### src/rtl/uart_cmd_decoder_pkg.sv
// Shared constants, error codes, parser states and digit helpers for the UART command decoder.
// Used by uart_cmd_decoder and, when UART_CMD_ACK_EN is defined, uart_ack_sender.
package uart_cmd_pkg;

    localparam logic [7:0] CH_X   = 8'h58;
    localparam logic [7:0] CH_O   = 8'h4F;
    localparam logic [7:0] CH_N   = 8'h4E;
    localparam logic [7:0] CH_CR  = 8'h0D;
    localparam logic [7:0] CH_LF  = 8'h0A;
    localparam logic [7:0] CH_ACK = 8'h4B;
    localparam logic [7:0] CH_NAK = 8'h45;

    typedef enum logic [1:0] {
        BAD_CMD   = 2'd0,
        BAD_DIGIT = 2'd1,
        NO_TERM   = 2'd2,
        TIMEOUT   = 2'd3
    } err_code_t;

    typedef enum logic [2:0] {
        ST_IDLE     = 3'd0,
        ST_GET_ROW  = 3'd1,
        ST_GET_COL  = 3'd2,
        ST_GET_END  = 3'd3,
        ST_GET_NEND = 3'd4
    } parser_state_t;

    function automatic logic is_coord_digit(input logic [7:0] b);
        return (b >= 8'h30) && (b <= 8'h32);
    endfunction

    // Only meaningful for '0'..'2', where the low two bits are the value.
    function automatic logic [1:0] coord_value(input logic [7:0] b);
        return b[1:0];
    endfunction

    function automatic logic [3:0] cell_index(input logic [1:0] row, input logic [1:0] col);
        logic [3:0] row4;
        row4 = {2'b00, row};
        return (row4 * 4'd3) + {2'b00, col};
    endfunction

endpackage

### src/rtl/uart_cmd_decoder_ack_sender.sv
// Ack byte sender toward uart_tx: a one-deep pending slot feeds an IDLE/SEND/WAIT_DONE handshake.
// Instantiated only when UART_CMD_ACK_EN is defined.
module uart_ack_sender
    import uart_cmd_pkg::*;
(
    input  logic       clk,
    input  logic       reset,
    input  logic       req_valid,
    input  logic [7:0] req_byte,
    input  logic       tx_done,
    output logic       tx_data_valid,
    output logic [7:0] tx_byte
);

    localparam logic [1:0] AS_IDLE      = 2'd0;
    localparam logic [1:0] AS_SEND      = 2'd1;
    localparam logic [1:0] AS_WAIT_DONE = 2'd2;

    logic [1:0] state_r;
    logic       pending_r;
    logic [7:0] pending_byte_r;
    logic       tx_data_valid_r;
    logic [7:0] tx_byte_r;

    // Pending slot: a fresh request always wins over an unsent older one.
    always_ff @(posedge clk or negedge reset) begin
        if (!reset) begin
            pending_r      <= 1'b0;
            pending_byte_r <= 8'h00;
        end else if (req_valid) begin
            pending_r      <= 1'b1;
            pending_byte_r <= req_byte;
        end else if ((state_r == AS_IDLE) && pending_r) begin
            pending_r      <= 1'b0;
        end else begin
            pending_r      <= pending_r;
        end
    end

    // Handshake FSM: one-cycle tx_data_valid, then hold until uart_tx reports done.
    always_ff @(posedge clk or negedge reset) begin
        if (!reset) begin
            state_r         <= AS_IDLE;
            tx_data_valid_r <= 1'b0;
            tx_byte_r       <= 8'h00;
        end else begin
            tx_data_valid_r <= 1'b0;
            case (state_r)
                AS_IDLE: begin
                    if (pending_r) begin
                        tx_data_valid_r <= 1'b1;
                        tx_byte_r       <= pending_byte_r;
                        state_r         <= AS_SEND;
                    end else begin
                        state_r         <= AS_IDLE;
                    end
                end
                AS_SEND:      state_r <= tx_done ? AS_IDLE : AS_WAIT_DONE;
                AS_WAIT_DONE: state_r <= tx_done ? AS_IDLE : AS_WAIT_DONE;
                default:      state_r <= AS_IDLE;
            endcase
        end
    end

    assign tx_data_valid = tx_data_valid_r;
    assign tx_byte       = tx_byte_r;

endmodule

### src/rtl/uart_cmd_decoder.sv
// ASCII move / new-game frame parser with registered strobes and an inter-byte timeout.
// Define UART_CMD_ACK_EN to add the 'K'/'E' acknowledgement path toward uart_tx.
module uart_cmd_decoder
    import uart_cmd_pkg::*;
#(
    parameter int CLKS_PER_BIT = 868,
    parameter int TIMEOUT_BITS = 20
) (
    input  logic       clk,
    input  logic       reset,
    input  logic       rx_data_valid,
    input  logic [7:0] rx_byte,
    output logic       move_valid,
    output logic       move_player,
    output logic [3:0] move_cell,
    output logic       new_game,
    output logic       cmd_error,
    output logic [1:0] err_code,
    output logic       busy
`ifdef UART_CMD_ACK_EN
    ,
    output logic       tx_data_valid,
    output logic [7:0] tx_byte,
    input  logic       tx_done
`endif
);

    localparam int TO_LIMIT = CLKS_PER_BIT * TIMEOUT_BITS;
    localparam int CW       = $clog2(TO_LIMIT);
    localparam logic [CW-1:0] CNT_TERM = CW'(TO_LIMIT - 1);
    localparam logic [CW-1:0] CNT_ONE  = CW'(1);

    parser_state_t state_r, next_state_s;
    logic          player_r, next_player_s;
    logic [1:0]    row_r, next_row_s;
    logic [1:0]    col_r, next_col_s;
    logic [CW-1:0] cnt_r;
    logic          move_s, new_game_s, err_s;
    err_code_t     err_code_s;

    logic          move_valid_r, move_player_r, new_game_r, cmd_error_r;
    logic [3:0]    move_cell_r;
    err_code_t     err_code_r;

    // Frame decode: what this cycle's byte (or the expiring timer) does to the parser.
    always_comb begin
        next_state_s  = state_r;
        next_player_s = player_r;
        next_row_s    = row_r;
        next_col_s    = col_r;
        move_s        = 1'b0;
        new_game_s    = 1'b0;
        err_s         = 1'b0;
        err_code_s    = BAD_CMD;
        if (rx_data_valid) begin
            case (state_r)
                ST_IDLE: begin
                    if ((rx_byte == CH_X) || (rx_byte == CH_O)) begin
                        next_player_s = (rx_byte == CH_O);
                        next_state_s  = ST_GET_ROW;
                    end else if (rx_byte == CH_N) begin
                        next_state_s  = ST_GET_NEND;
                    end else if ((rx_byte == CH_CR) || (rx_byte == CH_LF)) begin
                        next_state_s  = ST_IDLE;
                    end else begin
                        err_s         = 1'b1;
                        err_code_s    = BAD_CMD;
                    end
                end
                ST_GET_ROW: begin
                    if (is_coord_digit(rx_byte)) begin
                        next_row_s   = coord_value(rx_byte);
                        next_state_s = ST_GET_COL;
                    end else begin
                        err_s        = 1'b1;
                        err_code_s   = BAD_DIGIT;
                        next_state_s = ST_IDLE;
                    end
                end
                ST_GET_COL: begin
                    if (is_coord_digit(rx_byte)) begin
                        next_col_s   = coord_value(rx_byte);
                        next_state_s = ST_GET_END;
                    end else begin
                        err_s        = 1'b1;
                        err_code_s   = BAD_DIGIT;
                        next_state_s = ST_IDLE;
                    end
                end
                ST_GET_END: begin
                    if (rx_byte == CH_CR) begin
                        move_s       = 1'b1;
                    end else begin
                        err_s        = 1'b1;
                        err_code_s   = NO_TERM;
                    end
                    next_state_s = ST_IDLE;
                end
                ST_GET_NEND: begin
                    if (rx_byte == CH_CR) begin
                        new_game_s   = 1'b1;
                    end else begin
                        err_s        = 1'b1;
                        err_code_s   = NO_TERM;
                    end
                    next_state_s = ST_IDLE;
                end
                default: next_state_s = ST_IDLE;
            endcase
        end else if ((state_r != ST_IDLE) && (cnt_r == CNT_TERM)) begin
            err_s        = 1'b1;
            err_code_s   = TIMEOUT;
            next_state_s = ST_IDLE;
        end else begin
            next_state_s = state_r;
        end
    end

    // Parser state and latched frame fields.
    always_ff @(posedge clk or negedge reset) begin
        if (!reset) begin
            state_r  <= ST_IDLE;
            player_r <= 1'b0;
            row_r    <= 2'd0;
            col_r    <= 2'd0;
        end else begin
            state_r  <= next_state_s;
            player_r <= next_player_s;
            row_r    <= next_row_s;
            col_r    <= next_col_s;
        end
    end

    // Inter-byte timer; a byte arriving on the terminal count takes priority.
    always_ff @(posedge clk or negedge reset) begin
        if (!reset) begin
            cnt_r <= '0;
        end else if (rx_data_valid || (state_r == ST_IDLE) || err_s) begin
            cnt_r <= '0;
        end else begin
            cnt_r <= cnt_r + CNT_ONE;
        end
    end

    // Registered output strobes; move fields and err_code hold between events.
    always_ff @(posedge clk or negedge reset) begin
        if (!reset) begin
            move_valid_r  <= 1'b0;
            move_player_r <= 1'b0;
            move_cell_r   <= 4'd0;
            new_game_r    <= 1'b0;
            cmd_error_r   <= 1'b0;
            err_code_r    <= BAD_CMD;
        end else begin
            move_valid_r <= move_s;
            new_game_r   <= new_game_s;
            cmd_error_r  <= err_s;
            if (move_s) begin
                move_player_r <= player_r;
                move_cell_r   <= cell_index(row_r, col_r);
            end else begin
                move_player_r <= move_player_r;
                move_cell_r   <= move_cell_r;
            end
            if (err_s) begin
                err_code_r <= err_code_s;
            end else begin
                err_code_r <= err_code_r;
            end
        end
    end

    assign move_valid  = move_valid_r;
    assign move_player = move_player_r;
    assign move_cell   = move_cell_r;
    assign new_game    = new_game_r;
    assign cmd_error   = cmd_error_r;
    assign err_code    = err_code_r;
    assign busy        = (state_r != ST_IDLE);

`ifdef UART_CMD_ACK_EN
    logic       ack_req_s;
    logic [7:0] ack_byte_s;

    assign ack_req_s  = move_valid_r | new_game_r | cmd_error_r;
    assign ack_byte_s = cmd_error_r ? CH_NAK : CH_ACK;

    uart_ack_sender u_ack_sender (
        .clk           (clk),
        .reset         (reset),
        .req_valid     (ack_req_s),
        .req_byte      (ack_byte_s),
        .tx_done       (tx_done),
        .tx_data_valid (tx_data_valid),
        .tx_byte       (tx_byte)
    );
`endif

endmodule

### config.mk
export PLATFORM = asap7
export DESIGN_NAME = uart_cmd_decoder
export DESIGN_NICKNAME = d
export VERILOG_FILES = /design/src/rtl/uart_cmd_decoder_pkg.sv /design/src/rtl/uart_cmd_decoder_ack_sender.sv /design/src/rtl/uart_cmd_decoder.sv
export SDC_FILE = /design/constraint.sdc
export NUM_CORES = 1
export LEC_CHECK = 0
export BUFFER_PORTS_ARGS = -buffer_cell BUFx2_ASAP7_75t_R
export CORE_MARGIN = 1
export CORE_UTILIZATION = 53
export CORNER = BC
export DETAILED_ROUTE_END_ITERATION = 8
export GPL_ROUTABILITY_DRIVEN = 0
export PLACE_DENSITY = 0.78
export RECOVER_POWER = 50
export SYNTH_ARGS = -nofsm -noshare
export SYNTH_HDL_FRONTEND = slang
export SYNTH_SLANG_ARGS = --single-unit
### constraint.sdc
# times in ps, capacitances in fF
create_clock -name clk -period 250 [get_ports clk]
set_input_delay 25 -clock clk [delete_from_list [all_inputs] [get_ports clk]]
set_output_delay 25 -clock clk [all_outputs]
set_load 2 [all_outputs]
# Yosys cells after proc, flatten, opt, wreduce, memory -nomap -nowiden
# Index checks and enable logic that the tools add are counted.
# Widths: inputs -> output; s select.
# op_classes
addsub	2
n_mul	1
n_lt_le_gt_ge	2
eq_ne	11
n_mux	27
n_reduce_logical	15
# ops
cell	count
$eq 8x7->1 const B	3
$eq 8x4->1 const B	2
$add 15x1->15 const B	1
$eq 15x15->1 const B	1
$mux 15	1
$mux 3	5
$mux 1	13
$mux 2	5
$pmux 3 s3	1
$reduce_and 3->1	3
$ge 8x6->1 const B	1
$le 8x6->1 const B	1
$eq 3x2->1 const B	2
$ne 5x5->1 const B	1
$add 4x2->4	1
$logic_or 1x1->1	4
$mul 2x2->4 const B	1
$pmux 2 s2	1
$reduce_or 2->1	2
$eq 3x1->1 const B	1
$eq 3x3->1 const B	1
$logic_not 3->1	1
$pmux 1 s3	1
$reduce_bool 3->1	1
other kinds (3)	4
# word_totals
reg_bits	33
in_bits	11
output_inout_bits	11
wordCells	69

# Logic depth before layout (Yosys ltp)
# depth
depth_word	9
ltp_mapped	7
ltp_nobuf	6

# Least setup slack after synthesis
# Ideal clock, no wire load.
# synth_timing
path_type	reg-to-reg
from	register cnt_r[0]
to	register cnt_r[14]
setup_ps	14.6
t_arrival_ps	239.2
required_time_ps	235.4
setup_slack_ps	-3.8
path_stages_with_launch	7
n_path_buf	0
synth_period_minus_slack_ps	253.8
path_cell_list	DFFASRHQNx1 OR5x1 OR4x1 OR5x1 OR3x1 XOR2x2 AND2x4
# synth_via
elab_chain_len	6
elab_cells_between_ends	7
classes_between	1 x add/sub; 1 x eq/ne; 3 x mux; 2 x reduce/logical
# synth_rtl
item	line	text
from (decl)	uart_cmd_decoder.sv:37	logic [CW-1:0] cnt_r;
from (signal assigned)	uart_cmd_decoder.sv:141	cnt_r <= cnt_r + CNT_ONE;
branches (longest 5 deep; another with $add 15x1->15)	-	
$mux 15 (*)	uart_cmd_decoder.sv:138	end else if (rx_data_valid || (state_r == ST_IDLE) || err_s) begin
# Every way passes the cells marked *.
# A chain may end at the register's enable or synchronous reset.

# Worst setup path after layout
# layout_timing
from	register cnt_r[2]
to	register cnt_r[14]
# The elaborated chain is that of the path after synthesis.

==> results.cfg <==
[sta]
maxClockFrequency_mhz = 4260
skew_ps = 3.93
final_max_slew_violation_count = 0
whs_ps = -0.804
slew_headroom = 0.666
setup_violations = 0
post-route-min-period_ps = 235
rsz0062_at_grt = no
final.setup.tns_ps = 0
final_min_period_over_clock_period = 0.938
timing_worst_slew_pin_value_ps = 107
timing.final.hold_violations = 3

[floorplan]
num_io_pins = 22
design.core.area_um2 = 47.0
dieWidth_um = 9.01
floorplan.rows = 25
starting_utilization_of_the_core_area = 0.553
die_height_um = 9.01
design.die.area_um2 = 81.1

[run_status]
status = finished, violations left
violations = hold timing

[setup_path]
crit_chain = OR5x1 -> OR4x1 -> OR5x1 -> OR3x1 -> XOR2x2 -> AND2x4
regToRegSetupSlack_ps = 15
setup.worst_path.end = cnt_r[14]
critical-path-top-cell-by-count = OR5x1_ASAP7_75t_R
critical_path.startpoint = cnt_r[2]
r2r_end = cnt_r[14]
cp-start-kind = flip-flop
critPathCaptureType = flip-flop
criticalPathCategory = reg -> reg
timing.critical_path.slowest_cell_delay_ps = 51
timing.reg2reg.worst_path_depth = 6
crit-reg2reg-launch = cnt_r[2]
worst_ep_arrival_time_ps = 260
critical_path_required_time_ps = 276
path_max_fanout = 4
cpMaxStageDelayCell = DFFASRHQNx1_ASAP7_75t_R

[clocking]
insertion_delay_ps = 38
hold_buffers = 0
cts.repair.resized = 0
htree_num_levels = 2
clock_tree.root_cell = BUFx2_ASAP7_75t_R
clk_pin_slew_ps = 23
max-clock-path-buffers = 2
number_of_buffers_inserted_during_clock_tree_synthesis = 5
postCtsSetupBuffers = 0
cts_tree = built
clock_sinks = 33

[synth]
sequential_to_total_area_share_from_yosys_stat = 0.481
ys.warnings.count = 1
syn-cell-area_um2 = 26.0
synth_cells = 189
yosys_register_bits = 33
avgSynthCellArea_um2 = 0.138
synth_cell_type_count = 25

[global_route]
overflow = 0
grt.total_usage = 0.0688
grt_pass1_wl_um = 698
maximum_number_of_pins_on_one_net_before_global_route_repair = 34
first_global_vias = 1675

[pwr]
power_density_mw_per_mm2 = 10900
ir_drop_mv = 2.42
power.leakage_nw = 15.8

[layout]
drive_above_1_share = 0.259
nNetsFinal = 261
flow.area_growth_from_synthesis_pct = 21.0
nFillCells = 280
antennaDiodeCount = 0

[route]
route.detailed.vias_per_inst = 5.94
via_count = 1787
drtPass1Iterations = 2
remaining_number_of_nets_flagged_by_the_antenna_check_after_routing = 0
routed_wirelength_um = 399
drcViolationCount = 0
wl_per_cell_um = 1.33
drtIter0Drc = 25

[min_path]
worstHoldPathType = in -> async

[placed_design]
placement.io_buffers = 21
place.detailed.hpwl_um = 313

[run]
cap_violations = 0
cell type report:
cell class,count,area (µm²),share of cell area
Tie cell,33,1.44,0.0459
Tap cell,50,1.46,0.0463
Clock buffer,8,0.948,0.0301
Multi-Input combinational cell,124,12.0,0.382
Inverter,28,1.22,0.0389
Sequential cell,33,12.5,0.397
Timing Repair Buffer,25,1.88,0.0597
state kept, by name, indices dropped and copies added (netlist names):
name         cells
cnt_r           15
move_cell        4
state_r          3
col_r            2
err_code         2
row_r            2
cmd_error        1
move_player      1
move_valid       1
new_game         1
player_r         1
placed cells by master, fill, tap and decap left out:
| cell type | count |
|---|---|
| OAI21x1_ASAP7_75t_R | 2 |
| NOR2x1_ASAP7_75t_R | 7 |
| AO21x1_ASAP7_75t_R | 7 |
| BUFx8_ASAP7_75t_R | 2 |
| XNOR2x2_ASAP7_75t_R | 2 |
| BUFx3_ASAP7_75t_R | 4 |
| AND3x1_ASAP7_75t_R | 20 |
| AND4x1_ASAP7_75t_R | 5 |
| BUFx12_ASAP7_75t_R | 1 |
| AOI211x1_ASAP7_75t_R | 1 |
| OA211x2_ASAP7_75t_R | 1 |
| AND2x2_ASAP7_75t_R | 9 |
| INVx1_ASAP7_75t_R | 28 |
| TIEHIx1_ASAP7_75t_R | 33 |
| OR4x1_ASAP7_75t_R | 6 |
| XOR2x2_ASAP7_75t_R | 3 |
| DFFASRHQNx1_ASAP7_75t_R | 33 |
| AND2x4_ASAP7_75t_R | 1 |
| NAND2x1_ASAP7_75t_R | 22 |
| AOI21x1_ASAP7_75t_R | 1 |
| OR5x1_ASAP7_75t_R | 2 |
| OA21x2_ASAP7_75t_R | 10 |
| OR3x1_ASAP7_75t_R | 16 |
| BUFx2_ASAP7_75t_R | 26 |
| OR2x2_ASAP7_75t_R | 5 |
| NAND3x1_ASAP7_75t_R | 1 |
| MAJx2_ASAP7_75t_R | 1 |
| AND5x1_ASAP7_75t_R | 2 |
per-layer routing:
layer,up-vias,wire [µm],track usage,share of wire
M1,719,-,-,-
M2,985,152,0.143,0.38
M3,66,198,0.136,0.50
M4,17,29,0.0260,0.073
M5,0,18,0.0333,0.045
M6,0,0,0,0
M7,-,0,0,0
critical path, delay by kind of cell, from the launching register on:
family                    cells  cell delay [ps]
and+or+nand+nor               5              144
DFF                           1               51
xor gates and xnor gates      1               27
report_power, final:
group	total [mW]	switching (mW)	internal, mW
registers	0.133	0.00444	0.128
clock network	0.156	0.0664	0.0895
logic	0.0552	0.0333	0.0219
total	0.344	0.104	0.240
metrics by stage:
stage	worst slack [ps]	total power [mW]	std cells	utilization	instance area (µm²)
6_report	15.4	0.344	301	0.669	31.5
5_1_grt	10.4	0.353	301	0.669	31.5
4_1_cts	15.0	0.344	301	0.669	31.5
3_5_place_dp	19.3	0.192	293	0.649	30.5
3_3_place_gp	23.2	0.192	293	0.649	30.5
2_1_floorplan	2.91	0.176	221	-	27.4
cells in the mapped netlist:
master	instances	area [µm²]
NAND2x1_ASAP7_75t_R	22	1.92
OR4x1_ASAP7_75t_R	6	0.612
XNOR2x2_ASAP7_75t_R	2	0.321
AOI211x1_ASAP7_75t_R	1	0.175
AND5x1_ASAP7_75t_R	2	0.233
OR5x1_ASAP7_75t_R	2	0.233
OAI21x1_ASAP7_75t_R	2	0.233
AOI21x1_ASAP7_75t_R	1	0.117
NOR2x1_ASAP7_75t_R	7	0.612
TIEHIx1_ASAP7_75t_R	1	0.0437
DFFASRHQNx1_ASAP7_75t_R	33	12.5
OR3x1_ASAP7_75t_R	16	1.40
AND2x2_ASAP7_75t_R	9	0.787
MAJx2_ASAP7_75t_R	1	0.131
BUFx2_ASAP7_75t_R	3	0.219
INVx1_ASAP7_75t_R	28	1.22
OR2x2_ASAP7_75t_R	5	0.437
OA21x2_ASAP7_75t_R	10	1.02
NAND3x1_ASAP7_75t_R	1	0.160
XOR2x2_ASAP7_75t_R	3	0.481
AND2x4_ASAP7_75t_R	1	0.146
AND4x1_ASAP7_75t_R	5	0.510
OA211x2_ASAP7_75t_R	1	0.117
AND3x1_ASAP7_75t_R	20	1.75
AO21x1_ASAP7_75t_R	7	0.612
how the worst min path moves through the flow:
stage | to | slack [ps] | cells after the start
2_1_floorplan | cmd_error | 8 | 0
3_3_place_gp | move_player | 42 | 1
3_5_place_dp | move_player | 42 | 1
4_1_cts | row_r[0] | 2 | 1
5_1_grt | row_r[0] | 0.5 | 1
6_report | move_cell[3] | -0.8 | 1
cell families after synthesis:
group,share of synthesized area
simple gates,0.339
flops,0.481
buf+inv,0.0555
compound gates,0.0874
xor+xnor,0.0308
fa+ha+maj,0.00504
other cells,0.00168
No activity file was read; power rests on OpenSTA's default activity.
